[src/rtl/pulse_pkg.sv]
// Shared types and timing constants for the pulse input path
// (pulse_conditioner and pulse_width_counter).
package pulse_pkg;

  typedef enum logic [1:0] {
    IDLE_LOW  = 2'd0,
    WAIT_HIGH = 2'd1,
    IDLE_HIGH = 2'd2,
    WAIT_LOW  = 2'd3
  } pulse_state_e;

  localparam int CLK_FREQ_HZ  = 50_000_000;
  // Also used by pulse_width_counter for its ms conversion.
  localparam int DEBOUNCE_1MS = CLK_FREQ_HZ / 1000;

endpackage

[src/rtl/pulse_conditioner_if.sv]
// Pin-side and conditioned-side signals of the pulse conditioner.
// The master drives the raw pin level and enable; the slave returns the clean level.
interface pulse_conditioner_if #(
  parameter int GLITCH_W = 16
);

  logic                enable;
  logic                raw_in;
  logic                pulse_out;
  logic                rise_tick;
  logic                fall_tick;
  logic                busy;
  logic [GLITCH_W-1:0] glitch_cnt;

  modport master (
    output enable,
    output raw_in,
    input  pulse_out,
    input  rise_tick,
    input  fall_tick,
    input  busy,
    input  glitch_cnt
  );

  modport slave (
    input  enable,
    input  raw_in,
    output pulse_out,
    output rise_tick,
    output fall_tick,
    output busy,
    output glitch_cnt
  );

endinterface

[src/rtl/pulse_conditioner_chk.sv]
// Tick/level consistency properties of the conditioner outputs.
module pulse_conditioner_chk (
  input logic clk,
  input logic rst,
  input logic pulse_out,
  input logic rise_tick,
  input logic fall_tick,
  input logic busy
);

  a_ticks_exclusive: assert property (@(posedge clk) disable iff (rst)
    !(rise_tick && fall_tick));

  a_rise_level: assert property (@(posedge clk) disable iff (rst)
    rise_tick |-> pulse_out);

  a_fall_level: assert property (@(posedge clk) disable iff (rst)
    fall_tick |-> !pulse_out);

  a_busy_no_tick: assert property (@(posedge clk) disable iff (rst)
    busy |-> !(rise_tick || fall_tick));

endmodule

[src/rtl/sync_ff.sv]
// Multi-stage flop synchroniser for a single asynchronous bit; every stage clears to 0.
module sync_ff #(
  parameter int STAGES = 2
) (
  input  logic clk,
  input  logic rst,
  input  logic d,
  output logic q
);

  logic [STAGES-1:0] ff_r;

  if (STAGES < 2) begin : g_bad_stages
    $error("sync_ff: STAGES must be at least 2");
  end

  // Shift the raw bit through the chain; bit 0 is the metastable first stage.
  always_ff @(posedge clk) begin
    if (rst) begin
      ff_r <= {STAGES{1'b0}};
    end else begin
      ff_r <= {ff_r[STAGES-2:0], d};
    end
  end

  assign q = ff_r[STAGES-1];

endmodule

[src/rtl/pulse_conditioner.sv]
// Synchronises and debounces a bouncy pin level into a clean level plus edge ticks,
// counting rejected (too short) transitions in a saturating counter.
module pulse_conditioner
  import pulse_pkg::*;
#(
  parameter int SYNC_STAGES     = 2,
  parameter int DEBOUNCE_CYCLES = DEBOUNCE_1MS,
  parameter int GLITCH_W        = 16
) (
  input  logic               clk,
  input  logic               rst,
  pulse_conditioner_if.slave bus
);

  localparam int              CNT_W   = (DEBOUNCE_CYCLES > 1) ? $clog2(DEBOUNCE_CYCLES) : 1;
  localparam logic [CNT_W-1:0] CNT_MAX = CNT_W'(DEBOUNCE_CYCLES - 1);

  localparam logic [1:0] ST_IDLE_LOW  = IDLE_LOW;
  localparam logic [1:0] ST_WAIT_HIGH = WAIT_HIGH;
  localparam logic [1:0] ST_IDLE_HIGH = IDLE_HIGH;
  localparam logic [1:0] ST_WAIT_LOW  = WAIT_LOW;

  if (SYNC_STAGES < 2) begin : g_bad_sync
    $error("pulse_conditioner: SYNC_STAGES must be at least 2");
  end
  if (DEBOUNCE_CYCLES < 1) begin : g_bad_debounce
    $error("pulse_conditioner: DEBOUNCE_CYCLES must be at least 1");
  end
  if (GLITCH_W < 1) begin : g_bad_glitch_w
    $error("pulse_conditioner: GLITCH_W must be at least 1");
  end

  function automatic logic [GLITCH_W-1:0] sat_inc(input logic [GLITCH_W-1:0] v);
    logic [GLITCH_W-1:0] r;
    if (v == {GLITCH_W{1'b1}}) begin
      r = v;
    end else begin
      r = v + GLITCH_W'(1);
    end
    return r;
  endfunction

  logic                s_s;
  logic [1:0]          state_r, state_nx_s;
  logic [CNT_W-1:0]    cnt_r, cnt_nx_s;
  logic                pulse_r, pulse_nx_s;
  logic                rise_r, rise_nx_s;
  logic                fall_r, fall_nx_s;
  logic                busy_r, busy_nx_s;
  logic                glitch_inc_s;
  logic [GLITCH_W-1:0] glitch_r;

  sync_ff #(
    .STAGES (SYNC_STAGES)
  ) u_sync (
    .clk (clk),
    .rst (rst),
    .d   (bus.raw_in),
    .q   (s_s)
  );

  // Debounce FSM: a transition is accepted only after s stays at the new level
  // for DEBOUNCE_CYCLES+1 consecutive edges; an early return counts as a glitch.
  always_comb begin
    state_nx_s   = state_r;
    cnt_nx_s     = cnt_r;
    pulse_nx_s   = pulse_r;
    rise_nx_s    = 1'b0;
    fall_nx_s    = 1'b0;
    glitch_inc_s = 1'b0;

    if (!bus.enable) begin
      // Aborting a pending qualification here is not a glitch.
      state_nx_s = ST_IDLE_LOW;
      cnt_nx_s   = {CNT_W{1'b0}};
      pulse_nx_s = 1'b0;
      fall_nx_s  = pulse_r;
    end else begin
      case (state_r)
        ST_IDLE_LOW: begin
          if (s_s) begin
            state_nx_s = ST_WAIT_HIGH;
            cnt_nx_s   = {CNT_W{1'b0}};
          end else begin
            state_nx_s = ST_IDLE_LOW;
          end
        end
        ST_WAIT_HIGH: begin
          if (!s_s) begin
            state_nx_s   = ST_IDLE_LOW;
            cnt_nx_s     = {CNT_W{1'b0}};
            glitch_inc_s = 1'b1;
          end else if (cnt_r == CNT_MAX) begin
            state_nx_s = ST_IDLE_HIGH;
            cnt_nx_s   = {CNT_W{1'b0}};
            pulse_nx_s = 1'b1;
            rise_nx_s  = 1'b1;
          end else begin
            cnt_nx_s = cnt_r + CNT_W'(1);
          end
        end
        ST_IDLE_HIGH: begin
          if (!s_s) begin
            state_nx_s = ST_WAIT_LOW;
            cnt_nx_s   = {CNT_W{1'b0}};
          end else begin
            state_nx_s = ST_IDLE_HIGH;
          end
        end
        ST_WAIT_LOW: begin
          if (s_s) begin
            state_nx_s   = ST_IDLE_HIGH;
            cnt_nx_s     = {CNT_W{1'b0}};
            glitch_inc_s = 1'b1;
          end else if (cnt_r == CNT_MAX) begin
            state_nx_s = ST_IDLE_LOW;
            cnt_nx_s   = {CNT_W{1'b0}};
            pulse_nx_s = 1'b0;
            fall_nx_s  = 1'b1;
          end else begin
            cnt_nx_s = cnt_r + CNT_W'(1);
          end
        end
        default: begin
          state_nx_s = ST_IDLE_LOW;
          cnt_nx_s   = {CNT_W{1'b0}};
          pulse_nx_s = 1'b0;
        end
      endcase
    end

    busy_nx_s = (state_nx_s == ST_WAIT_HIGH) || (state_nx_s == ST_WAIT_LOW);
  end

  // State, counter and all outputs are registered.
  always_ff @(posedge clk) begin
    if (rst) begin
      state_r  <= ST_IDLE_LOW;
      cnt_r    <= {CNT_W{1'b0}};
      pulse_r  <= 1'b0;
      rise_r   <= 1'b0;
      fall_r   <= 1'b0;
      busy_r   <= 1'b0;
      glitch_r <= {GLITCH_W{1'b0}};
    end else begin
      state_r  <= state_nx_s;
      cnt_r    <= cnt_nx_s;
      pulse_r  <= pulse_nx_s;
      rise_r   <= rise_nx_s;
      fall_r   <= fall_nx_s;
      busy_r   <= busy_nx_s;
      glitch_r <= glitch_inc_s ? sat_inc(glitch_r) : glitch_r;
    end
  end

  assign bus.pulse_out  = pulse_r;
  assign bus.rise_tick  = rise_r;
  assign bus.fall_tick  = fall_r;
  assign bus.busy       = busy_r;
  assign bus.glitch_cnt = glitch_r;

  pulse_conditioner_chk u_chk (
    .clk       (clk),
    .rst       (rst),
    .pulse_out (pulse_r),
    .rise_tick (rise_r),
    .fall_tick (fall_r),
    .busy      (busy_r)
  );

endmodule

[src/flat_wrapper.sv]
// flat-port wrapper written by rule: the top's interface ports become plain ports
module pulse_conditioner_flat import pulse_pkg::*;
#(
  parameter int SYNC_STAGES     = 2,
  parameter int DEBOUNCE_CYCLES = DEBOUNCE_1MS,
  parameter int GLITCH_W        = 16
)
  (clk, rst, bus_enable, bus_raw_in, bus_pulse_out, bus_rise_tick, bus_fall_tick, bus_busy, bus_glitch_cnt);
  pulse_conditioner_if #(.GLITCH_W(GLITCH_W)) bus_i ();
  input  logic clk;
  input  logic rst;
  input wire logic [$bits(bus_i.enable)-1:0] bus_enable;
  input wire logic [$bits(bus_i.raw_in)-1:0] bus_raw_in;
  output wire logic [$bits(bus_i.pulse_out)-1:0] bus_pulse_out;
  output wire logic [$bits(bus_i.rise_tick)-1:0] bus_rise_tick;
  output wire logic [$bits(bus_i.fall_tick)-1:0] bus_fall_tick;
  output wire logic [$bits(bus_i.busy)-1:0] bus_busy;
  output wire logic [$bits(bus_i.glitch_cnt)-1:0] bus_glitch_cnt;
  assign bus_i.enable = bus_enable;
  assign bus_i.raw_in = bus_raw_in;
  assign bus_pulse_out = bus_i.pulse_out;
  assign bus_rise_tick = bus_i.rise_tick;
  assign bus_fall_tick = bus_i.fall_tick;
  assign bus_busy = bus_i.busy;
  assign bus_glitch_cnt = bus_i.glitch_cnt;
  pulse_conditioner #(.SYNC_STAGES(SYNC_STAGES), .DEBOUNCE_CYCLES(DEBOUNCE_CYCLES), .GLITCH_W(GLITCH_W)) u_core (.clk(clk), .rst(rst), .bus(bus_i));
endmodule
[config.mk]
export PLATFORM = asap7
export DESIGN_NAME = pulse_conditioner_flat
export DESIGN_NICKNAME = d
export VERILOG_FILES = /design/src/rtl/pulse_pkg.sv /design/src/rtl/pulse_conditioner_if.sv /design/src/rtl/pulse_conditioner_chk.sv /design/src/rtl/sync_ff.sv /design/src/rtl/pulse_conditioner.sv /design/src/flat_wrapper.sv
export SDC_FILE = /design/constraint.sdc
export NUM_CORES = 1
export LEC_CHECK = 0
export ABC_CLOCK_PERIOD_IN_PS = 540
export BUFFER_PORTS_ARGS = -buffer_cell BUFx2_ASAP7_75t_R
export CORE_MARGIN = 2.5
export CORE_UTILIZATION = 40
export CORNER = WC
export DETAILED_ROUTE_END_ITERATION = 10
export PLACE_DENSITY = 0.62
export SLEW_MARGIN = 0
export SYNTH_ARGS = -nofsm -noshare
export SYNTH_HDL_FRONTEND = slang
export SYNTH_SLANG_ARGS = --single-unit
export TNS_END_PERCENT = 100
[constraint.sdc]
# times in ps, capacitances in fF
create_clock -name clk -period 540 [get_ports clk]
set_input_delay 0 -clock clk [delete_from_list [all_inputs] [get_ports clk]]
set_output_delay 0 -clock clk [all_outputs]
set_load 2 [all_outputs]
==> results of run 1 <==
## routing by layer
layer	vias to the layer above	wire length, um	part of all wire, %	GRT usage [%]
M6	0	0	0	0
M1	888	-	-	-
M7	-	0	0	0
M5	0	14	2.5	0.980
M3	92	264	48	7.25
M4	22	44	7.9	1.95
M2	1124	231	42	8.30
## sequential cells by signal, summed over array words and instances, names as in the netlist
register	count
u_core.bus.glitch_cnt	16
u_core.cnt_r	16
u_core.state_r	2
u_core.u_sync.ff_r	2
u_core.bus.fall_tick	1
u_core.bus.pulse_out	1
u_core.bus.rise_tick	1
## worst min path at each step
stage                from                    end  slack [ps]
6_report       bus_enable   u_core.bus.rise_tick          15
5_1_grt        bus_raw_in  u_core.u_sync.ff_r[0]          14
4_1_cts        bus_enable   u_core.bus.rise_tick          12
3_5_place_dp   bus_raw_in  u_core.u_sync.ff_r[0]          37
3_3_place_gp   bus_raw_in  u_core.u_sync.ff_r[0]          37
2_1_floorplan  bus_raw_in  u_core.u_sync.ff_r[0]          10
## per-stage QoR
stage                     power (W)  instances
after floorplan           0.0000737        235
after global placement    0.0000745        312
after detailed placement  0.0000744        312
after CTS                  0.000108        328
after global routing       0.000111        328
final                      0.000107        328
## logic make-up after synthesis
logic type / Yosys count / synth area share (%)
buf+inv: 49 / 8.31
flops: 39 / 39.3
simple gates: 101 / 33.7
xor+xnor: 8 / 4.43
compound gates: 38 / 14.2
## final cells by class
type                    count  area, um^2
well taps                  60        1.75
multi-input cells         147        15.2
clock buffers               8       0.671
flip-flops and latches     39        11.4
fillers                   379        35.0
repair buffers             34        2.48
inverters                  40        1.75
## worst max-delay path: stages (launching register included)
cell and delay, ps:
DFFHQNx1_ASAP7_75t_R 115, OR4x1_ASAP7_75t_R 69, OR5x1_ASAP7_75t_R 84, OR4x1_ASAP7_75t_R 89, OR4x1_ASAP7_75t_R 68, AOI21x1_ASAP7_75t_R 19
BUFx2_ASAP7_75t_R 29
## what timing repair did
action	4_1_cts	5_1_grt
gates resized for setup	0	0
endpoints found under the hold margin	10	0
hold buffers	8	0
## report_power, final
| part | total [W] | internal, W | switching [W] |
|---|---|---|---|
| registers | 0.0000673 | 0.0000669 | 0.000000251 |
| clock network | 0.0000351 | 0.0000140 | 0.0000211 |
| logic | 0.00000487 | 0.00000187 | 0.00000268 |
## cells in the final DEF, fill, tap and decap left out, types with 2 or more instances in the layout
cell type and n:
OR4x2_ASAP7_75t_R 5, XNOR2x2_ASAP7_75t_R 6, DFFHQNx1_ASAP7_75t_R 39, OR5x1_ASAP7_75t_R 6, INVx1_ASAP7_75t_R 40, AO32x1_ASAP7_75t_R 9
AND3x1_ASAP7_75t_R 14, OR4x1_ASAP7_75t_R 12, NOR2x1_ASAP7_75t_R 11, BUFx2_ASAP7_75t_R 40, XOR2x2_ASAP7_75t_R 2, OAI21x1_ASAP7_75t_R 4
AND5x1_ASAP7_75t_R 5, NAND2x1_ASAP7_75t_R 8, NOR3x1_ASAP7_75t_R 2, OA21x2_ASAP7_75t_R 10, AND4x1_ASAP7_75t_R 7, OA211x2_ASAP7_75t_R 2
AND2x2_ASAP7_75t_R 15, AO21x1_ASAP7_75t_R 8, OR3x1_ASAP7_75t_R 9, OR2x2_ASAP7_75t_R 6, AOI21x1_ASAP7_75t_R 3, BUFx4f_ASAP7_75t_R 2
==> out/metrics.json, run 1 <==
{
  "drt-initial-drc-count": {"value": 81},
  "max-slew-margin-rel": {"value": 57.0, "unit": "%"},
  "layout.cell_area.non_filler": {"value": 33.2, "unit": "um^2"},
  "r2r_slack": {"value": 48, "unit": "ps"},
  "detailedPlacementHpwl": {"value": 412, "unit": "um"},
  "post_syn_nets": {"value": 239},
  "place_congestion": {"value": 0.555},
  "finalHoldWorstSlack": {"value": 14.6, "unit": "ps"},
  "clk_transition_reported_paths": {"value": 54, "unit": "ps"},
  "worst_setup_path_start_kind": {"value": "register"},
  "grt_pass1_wl": {"value": 906, "unit": "um"},
  "cts.sinks": {"value": 39},
  "clock_latency": {"value": 79, "unit": "ps"},
  "finish.utilization": {"value": 48.7, "unit": "%"},
  "first_pass_iters": {"value": 2},
  "netlist_area": {"value": 29.0, "unit": "um^2"},
  "post-synth-top-count-cell": {"value": "INVx1_ASAP7_75t_R"},
  "cts_tree": {"value": "built"},
  "setup-tns-final": {"value": 0, "unit": "ps"},
  "yosys-top-cells-area": {"value": "DFFHQNx1_ASAP7_75t_R (39%), INVx1_ASAP7_75t_R (6.0%), AND2x2_ASAP7_75t_R (4.5%), AND3x1_ASAP7_75t_R (4.2%), OR4x1_ASAP7_75t_R (4.2%)"},
  "hold_viol": {"value": 0},
  "cts-buffers-inserted": {"value": 5},
  "grt_setup_unrepaired": {"value": "no"},
  "cp.arrival": {"value": 552, "unit": "ps"},
  "pin_count": {"value": 24},
  "finalClockSkew": {"value": 7.72, "unit": "ps"},
  "globalRoute.totalOverflow": {"value": 0},
  "area_delta_synth_final": {"value": 14.7, "unit": "%"},
  "start_util": {"value": 42.4, "unit": "%"},
  "postLayoutSetupSlackWorst": {"value": 47.8, "unit": "ps"},
  "worst_r2r_endpoint": {"value": "u_core.bus.fall_tick"},
  "syn_avg_cell_area": {"value": 0.123, "unit": "um^2"},
  "placed_area": {"value": 31.9, "unit": "um^2"},
  "placement.io_buffers": {"value": 23},
  "postSynth.asyncResetShare": {"value": 0, "unit": "%"},
  "worst-setup-path-type": {"value": "reg2reg"},
  "worst_ir_drop_vdd": {"value": 0.877, "unit": "mV"},
  "synth_flop_cell": {"value": "DFFHQNx1_ASAP7_75t_R"},
  "static-leakage-power": {"value": 429, "unit": "nW"},
  "worst-slew-pin-transition": {"value": 138, "unit": "ps"},
  "reg2regPathDepth": {"value": 6},
  "worst_setup_path_startpoint": {"value": "u_core.cnt_r[0]"},
  "nets": {"value": 271},
  "ys.warnings.count": {"value": 1},
  "detail_route.vias_per_cell": {"value": 6.48},
  "drv.max_cap_violation_count": {"value": 0},
  "synth_cells": {"value": 235},
  "core_region_area": {"value": 68.2, "unit": "um^2"},
  "remaining_drc_errors": {"value": 0},
  "holdCritPathClass": {"value": "in2reg"},
  "drv_slew": {"value": 0},
  "hold-path-cell-count": {"value": 5},
  "post_route_cells_drive_above_1_share": {"value": 33.2, "unit": "%"},
  "p_per_area": {"value": 3230, "unit": "nW/um^2"},
  "routed_wire_length_per_instance": {"value": 1.69, "unit": "um"},
  "first_global_vias": {"value": 1976},
  "grt_start_max_net_pins": {"value": 18},
  "combined_global_route_utilization_of_all_metal_layers": {"value": 3.80, "unit": "%"},
  "synth.top_cells.by_count": {"value": "INVx1_ASAP7_75t_R (40), DFFHQNx1_ASAP7_75t_R (39), AND2x2_ASAP7_75t_R (15)"},
  "fp.dieW": {"value": 13.5, "unit": "um"},
  "synth_top_area_share": {"value": 39.3, "unit": "%"},
  "rows": {"value": 30},
  "status": {"value": "finished, final reports clean"},
  "crit_required": {"value": 600, "unit": "ps"},
  "die-area": {"value": 182, "unit": "um^2"},
  "cts_root_buffer": {"value": "BUFx2_ASAP7_75t_R"},
  "synth_area_leader_cell": {"value": "DFFHQNx1_ASAP7_75t_R"},
  "period_needed": {"value": 492, "unit": "ps"},
  "ys_ff_latch": {"value": 39},
  "antenna-diode-count": {"value": 0},
  "die_h": {"value": 13.5, "unit": "um"},
  "worstSetupEndpointType": {"value": "register"},
  "worst_setup_path_endpoint": {"value": "u_core.bus.fall_tick"},
  "synth_seq_area_share": {"value": 39.3, "unit": "%"},
  "synthDistinctLibCells": {"value": 26},
  "setup_viol_count_final": {"value": 0},
  "detailroute.via_count": {"value": 2126},
  "ant_nets": {"value": 0},
  "finalWirelength": {"value": 554, "unit": "um"},
  "path_max_fanout": {"value": 6},
  "max_freq": {"value": 2030, "unit": "MHz"},
  "detailedPlace.worstSlack": {"value": 61.3, "unit": "ps"},
  "htree_num_levels": {"value": 2},
  "cts.repair_timing.setup_buffer_count": {"value": 0},
  "r2r_start": {"value": "u_core.cnt_r[0]"},
  "timing.final.crit_share": {"value": 91.2, "unit": "%"},
  "clock_tree.buffer_depth": {"value": 2}
}
(Power assumes the default switching activity.)
==> run 2: changes to the inputs <==
--- a/config.mk
+++ b/config.mk
@@ -11,9 +11,11 @@
 export CORE_UTILIZATION = 40
 export CORNER = WC
 export DETAILED_ROUTE_END_ITERATION = 10
-export PLACE_DENSITY = 0.62
+export PLACE_DENSITY = 0.61
 export SLEW_MARGIN = 0
 export SYNTH_ARGS = -nofsm -noshare
 export SYNTH_HDL_FRONTEND = slang
+export SYNTH_HIERARCHICAL = 1
+export SYNTH_MINIMUM_KEEP_SIZE = 0
 export SYNTH_SLANG_ARGS = --single-unit
 export TNS_END_PERCENT = 100
==> out/metrics.json, run 2 <==
{
  "drv.max_cap_violation_count": {"value": 0, "change": "unchanged"},
  "static-leakage-power": {"value": 477, "unit": "nW", "change": "+11%"},
  "worst_ir_drop_vdd": {"value": 1.33, "unit": "mV", "change": "+52%"},
  "final-instance-count-excl-fill": {"value": 368, "change": "+12%"},
  "cts_root_buffer": {"value": "BUFx2_ASAP7_75t_R"},
  "routed_wire_length_per_instance": {"value": 1.71, "unit": "um", "change": "+1.2%"},
  "postSynth.asyncResetShare": {"value": 0, "unit": "%", "change": "unchanged"},
  "area_delta_synth_final": {"value": 11.3, "unit": "%"},
  "dpl.cell_count": {"value": 348, "change": "+12%"},
  "period_needed": {"value": 508, "unit": "ps", "change": "+15.7 ps"},
  "worst_setup_path_start_kind": {"value": "register"},
  "detailroute.via_count": {"value": 2423, "change": "+14%"},
  "worst-setup-path-type": {"value": "reg2reg"},
  "hold-path-cell-count": {"value": 5, "change": "unchanged"},
  "synth.top_cells.by_count": {"value": "INVx1_ASAP7_75t_R (44), DFFHQNx1_ASAP7_75t_R (39), AND3x1_ASAP7_75t_R (33)"},
  "ant_nets": {"value": 0, "change": "unchanged"},
  "first_pass_iters": {"value": 3, "change": "+1"},
  "netlist_area": {"value": 32.5, "unit": "um^2", "change": "+12%"},
  "antenna-diode-count": {"value": 0, "change": "unchanged"},
  "grt_start_max_net_pins": {"value": 41, "change": "+23"},
  "grt_setup_unrepaired": {"value": "no"},
  "fp.dieW": {"value": 14.0, "unit": "um", "change": "+3.8%"},
  "placement.io_buffers": {"value": 23, "change": "unchanged"},
  "grt_use_m4": {"value": 1.95, "unit": "%", "change": "+0.0078 points"},
  "hold_viol": {"value": 0, "change": "unchanged"},
  "holdCritPathClass": {"value": "in2reg"},
  "post_cts_resize_count": {"value": 0, "change": "unchanged"},
  "detailedPlacementHpwl": {"value": 439, "unit": "um", "change": "+6.4%"},
  "r2r_slack": {"value": 32, "unit": "ps", "change": "-16 ps"},
  "path_max_fanout": {"value": 27, "change": "+21"},
  "place_congestion": {"value": 0.529, "change": "-4.7%"},
  "htree_num_levels": {"value": 2, "change": "unchanged"},
  "clk_transition_reported_paths": {"value": 66, "unit": "ps", "change": "+12 ps"},
  "synth_area_leader_cell": {"value": "DFFHQNx1_ASAP7_75t_R"},
  "start_util": {"value": 42.0, "unit": "%", "change": "-0.44 points"},
  "synthDistinctLibCells": {"value": 31, "change": "+19%"},
  "timing.final.crit_share": {"value": 94.1, "unit": "%", "change": "+2.9 points"},
  "final_cell_mix": {"value": "INVx1_ASAP7_75t_R (44), BUFx2_ASAP7_75t_R (43), DFFHQNx1_ASAP7_75t_R (39)"},
  "clock_latency": {"value": 86, "unit": "ps", "change": "+7 ps"},
  "drt-initial-drc-count": {"value": 62, "change": "-23%"},
  "remaining_drc_errors": {"value": 0, "change": "unchanged"},
  "grt_pass1_wl": {"value": 1.04, "unit": "mm", "change": "+14%"},
  "cts.repair_timing.setup_buffer_count": {"value": 0, "change": "unchanged"},
  "die-area": {"value": 196, "unit": "um^2", "change": "+7.7%"},
  "core_region_area": {"value": 77.4, "unit": "um^2", "change": "+14%"},
  "synth_top_area_share": {"value": 35.0, "unit": "%", "change": "-4.3 points"},
  "finalHoldWorstSlack": {"value": 14.2, "unit": "ps", "change": "-0.399 ps"},
  "finish.utilization": {"value": 46.8, "unit": "%", "change": "-1.9 points"},
  "pin_count": {"value": 24, "change": "unchanged"},
  "grt_util_m3": {"value": 7.18, "unit": "%", "change": "-0.066 points"},
  "die_h": {"value": 14.0, "unit": "um", "change": "+3.8%"},
  "status": {"value": "finished, final reports clean"},
  "cts_hold_buffers": {"value": 12, "change": "+4"},
  "top_usage_layer": {"value": "M2"},
  "cp.arrival": {"value": 601, "unit": "ps", "change": "+49 ps"},
  "first_global_vias": {"value": 2194, "change": "+11%"},
  "setup-tns-final": {"value": 0, "unit": "ps", "change": "unchanged"},
  "drv_slew": {"value": 0, "change": "unchanged"},
  "leading_cell_type_in_the_layout_fill_and_taps_excluded": {"value": "INVx1_ASAP7_75t_R"},
  "cts.sinks": {"value": 39, "change": "unchanged"},
  "post-synth-top-count-cell": {"value": "INVx1_ASAP7_75t_R"},
  "syn_avg_cell_area": {"value": 0.117, "unit": "um^2", "change": "-5.0%"},
  "placed_area": {"value": 34.7, "unit": "um^2", "change": "+8.6%"},
  "p_per_area": {"value": 3020, "unit": "nW/um^2", "change": "-6.5%"},
  "detail_route.vias_per_cell": {"value": 6.58, "change": "+1.6%"},
  "finalWirelength": {"value": 629, "unit": "um", "change": "+14%"},
  "layout.cell_area.non_filler": {"value": 36.2, "unit": "um^2", "change": "+9.1%"},
  "post_route_cells_drive_above_1_share": {"value": 30.9, "unit": "%", "change": "-2.3 points"},
  "worst-slew-pin-transition": {"value": 205, "unit": "ps", "change": "+67.5 ps"},
  "finalClockSkew": {"value": 11.2, "unit": "ps", "change": "+3.44 ps"},
  "crit_required": {"value": 633, "unit": "ps", "change": "+33 ps"},
  "combined_global_route_utilization_of_all_metal_layers": {"value": 3.93, "unit": "%", "change": "+0.13 points"},
  "cts_tree": {"value": "built"},
  "clock_tree.buffer_depth": {"value": 2, "change": "unchanged"},
  "setup_viol_count_final": {"value": 0, "change": "unchanged"},
  "ys_ff_latch": {"value": 39, "change": "unchanged"},
  "cts-buffers-inserted": {"value": 5, "change": "unchanged"},
  "globalRoute.totalOverflow": {"value": 0, "change": "unchanged"},
  "post_syn_nets": {"value": 282, "change": "+18%"},
  "m2_usage_in_global_routing": {"value": 9.01, "unit": "%", "change": "+0.71 points"},
  "worstSetupEndpointType": {"value": "register"},
  "max_freq": {"value": 1970, "unit": "MHz", "change": "-3.1%"},
  "reg2regPathDepth": {"value": 5, "change": "-1"},
  "max-slew-margin-rel": {"value": 35.9, "unit": "%", "change": "-21 points"},
  "synth_flop_cell": {"value": "DFFHQNx1_ASAP7_75t_R"},
  "ys.warnings.count": {"value": 34, "change": "+33"},
  "synth_cells": {"value": 278, "change": "+18%"},
  "rows": {"value": 32, "change": "+6.7%"},
  "yosys-top-cells-area": {"value": "DFFHQNx1_ASAP7_75t_R (35%), AND3x1_ASAP7_75t_R (8.9%), OR3x1_ASAP7_75t_R (7.0%), INVx1_ASAP7_75t_R (5.9%), OA21x2_ASAP7_75t_R (4.7%)"},
  "nets": {"value": 307, "change": "+13%"},
  "synth_seq_area_share": {"value": 35.0, "unit": "%", "change": "-4.3 points"}
}
## run 2: cell types whose count changed after synthesis, moves of 4 or more
cell	previous run	this run
OA211x2_ASAP7_75t_R	2	8
INVx1_ASAP7_75t_R	40	44
OR5x1_ASAP7_75t_R	6	2
BUFx2_ASAP7_75t_R	9	18
OR3x1_ASAP7_75t_R	9	26
AND2x2_ASAP7_75t_R	15	7
AND3x1_ASAP7_75t_R	14	33
AO32x1_ASAP7_75t_R	9	1
AND5x1_ASAP7_75t_R	5	10
OA21x2_ASAP7_75t_R	10	15
## run 2: power by group
part | switching [W] | total, W | internal, W
Combinational | 0.00000321 | 0.00000551 | 0.00000193
Clock | 0.0000262 | 0.0000366 | 0.0000104
Sequential | 0.000000177 | 0.0000673 | 0.0000670
Total | 0.0000296 | 0.000109 | 0.0000794
## run 2: kinds of logic (layout without fill, tap and decap cells)
group / Yosys count / after routing / share of synthesized area (%)
buffers and inverters: 65 / 91 / 11.0
xor gates and xnor gates: 5 / 5 / 2.47
DFF: 39 / 39 / 35.0
and+or+nand+nor: 130 / 130 / 38.6
AOI/OAI and AO/OA: 39 / 39 / 13.0
## run 2: critical path, stage by stage, from the launching register on
cell                  delay, ps
DFFHQNx1_ASAP7_75t_R        113
OR4x2_ASAP7_75t_R            82
OR5x1_ASAP7_75t_R            85
OR3x2_ASAP7_75t_R           107
OA211x2_ASAP7_75t_R          89
OA21x2_ASAP7_75t_R           38
## run 2: path summary, 6_finish.rpt
path / startpoint / end
worst min register to register: u_core/u_sync/ff_r[0] / u_core/u_sync/ff_r[1]
worst max register to register: u_core/cnt_r[2] / u_core/cnt_r[1]
worst max-delay path: u_core/cnt_r[2] / u_core/cnt_r[1]
worst min-delay path: bus_raw_in / u_core/u_sync/ff_r[0]
## run 2: layout make-up
cell class / count / area, um^2
fill: 421 / 41.2
multi-input combinational: 174 / 17.6
sequential: 39 / 11.4
timing repair buffer: 38 / 2.77
inverter: 45 / 1.98
tap: 64 / 1.87
clock buffer: 5 / 0.365
clock inverter: 3 / 0.292
## run 2: metrics by stage
stage	setup WS, ps	power, W
6_report	32.1	0.000109
3_3_place_gp	45.5	0.0000748
4_1_cts	37.5	0.000110
2_1_floorplan	47.1	0.0000743
3_5_place_dp	39.7	0.0000748
5_1_grt	27.7	0.000113
## run 2: metal layers
metal	routed length [um]	vias up	part of all wire, %
M3	289	106	46
M6	0	0	0
M7	0	-	0
M4	58	18	9.2
M5	13	0	2.1
M1	-	1014	-
M2	268	1285	43
==> run 3: changes to the inputs <==
--- a/config.mk
+++ b/config.mk
@@ -5,8 +5,9 @@
 export SDC_FILE = /design/constraint.sdc
 export NUM_CORES = 1
 export LEC_CHECK = 0
-export ABC_CLOCK_PERIOD_IN_PS = 540
+export ABC_CLOCK_PERIOD_IN_PS = 610
 export BUFFER_PORTS_ARGS = -buffer_cell BUFx2_ASAP7_75t_R
+export CAP_MARGIN = 20
 export CORE_MARGIN = 2.5
 export CORE_UTILIZATION = 40
 export CORNER = WC
==> constraint.sdc (replaced) <==
# times in ps, capacitances in fF
create_clock -name clk -period 610 [get_ports clk]
set_input_delay 0 -clock clk [delete_from_list [all_inputs] [get_ports clk]]
set_output_delay 0 -clock clk [all_outputs]
set_load 2 [all_outputs]
==> out/metrics.json, run 3 (same netlist as run 2, synthesis figures left out) <==
{
  "post_route_cells_drive_above_1_share": {"value": 29.5, "unit": "%", "change": "-1.4 points"},
  "finalHoldWorstSlack": {"value": 5.84, "unit": "ps", "change": "-8.40 ps"},
  "routed_wl_m4": {"value": 54, "unit": "um", "change": "-6.9%"},
  "detailroute.via_count": {"value": 2386, "change": "-1.5%"},
  "worst-setup-path-type": {"value": "reg2reg"},
  "area_delta_synth_final": {"value": 10.9, "unit": "%"},
  "worstSetupEndpointType": {"value": "register"},
  "globalRoute.totalOverflow": {"value": 0, "change": "unchanged"},
  "static-leakage-power": {"value": 474, "unit": "nW", "change": "-0.64%"},
  "critPathSlowestCell": {"value": "DFFHQNx1_ASAP7_75t_R"},
  "max_freq": {"value": 1880, "unit": "MHz", "change": "-4.7%"},
  "die_h": {"value": 14.0, "unit": "um", "change": "unchanged"},
  "detail_route.vias_per_cell": {"value": 6.59, "change": "+0.11%"},
  "die-area": {"value": 196, "unit": "um^2", "change": "unchanged"},
  "holdCritPathClass": {"value": "in2reg"},
  "pin_count": {"value": 24, "change": "unchanged"},
  "grt_setup_unrepaired": {"value": "no"},
  "crit_required": {"value": 700, "unit": "ps", "change": "+66 ps"},
  "post_cts_resize_count": {"value": 0, "change": "unchanged"},
  "hold-path-cell-count": {"value": 5, "change": "unchanged"},
  "rows": {"value": 32, "change": "unchanged"},
  "placement.io_buffers": {"value": 23, "change": "unchanged"},
  "clock_latency": {"value": 81, "unit": "ps", "change": "-5 ps"},
  "worst_ir_drop_vdd": {"value": 1.03, "unit": "mV", "change": "-22%"},
  "cpPeakStageDelay": {"value": 113, "unit": "ps", "change": "about the same"},
  "remaining_drc_errors": {"value": 0, "change": "unchanged"},
  "dpl.cell_count": {"value": 346, "change": "-0.57%"},
  "combined_global_route_utilization_of_all_metal_layers": {"value": 3.94, "unit": "%", "change": "+0.0077 points"},
  "clk_transition_reported_paths": {"value": 62, "unit": "ps", "change": "-4 ps"},
  "p_per_area": {"value": 2930, "unit": "nW/um^2", "change": "-3.0%"},
  "routedLengthm2": {"value": 271, "unit": "um", "change": "+1.1%"},
  "timing.final.crit_share": {"value": 87.4, "unit": "%", "change": "-6.7 points"},
  "nets": {"value": 301, "change": "-2.0%"},
  "path_max_fanout": {"value": 27, "change": "unchanged"},
  "clock_tree.buffer_depth": {"value": 2, "change": "unchanged"},
  "routed_wire_length_per_instance": {"value": 1.72, "unit": "um", "change": "+0.36%"},
  "core_region_area": {"value": 77.4, "unit": "um^2", "change": "unchanged"},
  "cts_root_buffer": {"value": "BUFx2_ASAP7_75t_R"},
  "fp.dieW": {"value": 14.0, "unit": "um", "change": "unchanged"},
  "period_needed": {"value": 533, "unit": "ps", "change": "+25.1 ps"},
  "status": {"value": "finished, final reports clean"},
  "path_buf_inv": {"value": 0, "change": "unchanged"},
  "grt_pass1_wl": {"value": 1.02, "unit": "mm", "change": "-1.2%"},
  "first_pass_iters": {"value": 4, "change": "+1"},
  "worst-slew-pin-transition": {"value": 201, "unit": "ps", "change": "-3.85 ps"},
  "critical_path.cell_chain": {"value": "OR4x2 > OR5x1 > OR3x2 > OA211x2 > OA21x2"},
  "num-fill-cells": {"value": 434, "change": "+3.1%"},
  "worst_setup_path_start_kind": {"value": "register"},
  "hold_viol": {"value": 0, "change": "unchanged"},
  "cell_class_contributing_the_biggest_share_of_worst_path_delay": {"value": "simple AND/OR/NAND/NOR gates"},
  "cts_tree": {"value": "built"},
  "crit_cells": {"value": 5, "change": "unchanged"},
  "drv.max_cap_violation_count": {"value": 0, "change": "unchanged"},
  "r2r_slack": {"value": 77, "unit": "ps", "change": "+45 ps"},
  "m3RoutedLength": {"value": 286, "unit": "um", "change": "-1.0%"},
  "final_cell_mix": {"value": "INVx1_ASAP7_75t_R (44), DFFHQNx1_ASAP7_75t_R (39), BUFx2_ASAP7_75t_R (37)"},
  "leading_cell_type_in_the_layout_fill_and_taps_excluded": {"value": "INVx1_ASAP7_75t_R"},
  "start_util": {"value": 42.0, "unit": "%", "change": "unchanged"},
  "setup-tns-final": {"value": 0, "unit": "ps", "change": "unchanged"},
  "place_congestion": {"value": 0.521, "change": "-1.5%"},
  "antenna-diode-count": {"value": 0, "change": "unchanged"},
  "first_global_vias": {"value": 2167, "change": "-1.2%"},
  "cts-buffers-inserted": {"value": 5, "change": "unchanged"},
  "htree_num_levels": {"value": 2, "change": "unchanged"},
  "cts.sinks": {"value": 39, "change": "unchanged"},
  "finalClockSkew": {"value": 9.22, "unit": "ps", "change": "-1.95 ps"},
  "drt-initial-drc-count": {"value": 80, "change": "+29%"},
  "finalWirelength": {"value": 621, "unit": "um", "change": "-1.3%"},
  "drv_slew": {"value": 0, "change": "unchanged"},
  "ant_nets": {"value": 0, "change": "unchanged"},
  "reg2regPathDepth": {"value": 5, "change": "unchanged"},
  "grt_start_max_net_pins": {"value": 41, "change": "unchanged"},
  "cp.arrival": {"value": 623, "unit": "ps", "change": "+22 ps"},
  "setup_viol_count_final": {"value": 0, "change": "unchanged"},
  "max-slew-margin-rel": {"value": 37.1, "unit": "%", "change": "+1.2 points"},
  "detailedPlacementHpwl": {"value": 438, "unit": "um", "change": "-0.25%"},
  "final-instance-count-excl-fill": {"value": 362, "change": "-1.6%"}
}
[run 3: changes by cell type in the layout (fill, tap and decap cells not counted)]
cell and delta:
INVx6_ASAP7_75t_R -1, INVx3_ASAP7_75t_R +1, BUFx24_ASAP7_75t_R +1, BUFx2_ASAP7_75t_R -6, INVx5_ASAP7_75t_R -1
[run 3: final cells by class]
class	instances	area (um^2)	share of cell area (%)
repair buffers	32	2.33	6.47
clock buffers	6	0.802	2.22
well taps	64	1.87	5.17
inverters	45	1.98	5.50
multi-input cells	174	17.6	48.7
clock inverters	2	0.146	0.404
flip-flops and latches	39	11.4	31.5
[run 3: tightest hold or removal path, cell delays in order]
cell and delay, ps:
BUFx2_ASAP7_75t_R 20, BUFx2_ASAP7_75t_R 28, BUFx2_ASAP7_75t_R 28, OR2x2_ASAP7_75t_R 26
AOI21x1_ASAP7_75t_R 13
[run 3: report_power, final]
part	internal, W	leakage [nW]	switching [W]
clock	0.0000206	16.7	0.0000208
combinational	0.00000158	360	0.00000283
sequential	0.0000593	98.1	0.000000147
total	0.0000815	474	0.0000238
[run 3: final timing paths]
path,start,endpoint
setup reg to reg,u_core/cnt_r[2],u_core/cnt_r[1]
setup / recovery,u_core/cnt_r[2],u_core/cnt_r[1]
hold reg to reg,u_core/u_sync/ff_r[0],u_core/u_sync/ff_r[1]
hold / removal,bus_enable,u_core/bus.fall_tick
[run 3: metal layers]
layer / vias to the layer above / GRT usage, % / part of all wire (%)
M1: 1002 / - / -
M2: 1270 / 9.23 / 44
M3: 97 / 7.24 / 46
M4: 17 / 1.89 / 8.7
M5: 0 / 0.800 / 1.3
M6: 0 / 0 / 0
M7: - / 0 / 0
[run 3: timing repair]
action	4_1_cts	5_1_grt
hold endpoints to repair	8	0
setup buffers	0	0
hold buffers	8	0
[run 3: metrics by stage]
| stage | setup WS [ps] | total power, W | util, % | instance area, um^2 |
|---|---|---|---|---|
| 2_1_floorplan | 117 | 0.0000658 | - | 32.5 |
| 3_3_place_gp | 92.3 | 0.0000662 | 44.6 | 34.5 |
| 3_5_place_dp | 86.6 | 0.0000662 | 44.6 | 34.5 |
| 4_1_cts | 85.5 | 0.000107 | 46.6 | 36.1 |
| 5_1_grt | 66.1 | 0.000109 | 46.6 | 36.1 |
| 6_report | 77.0 | 0.000106 | 46.6 | 36.1 |
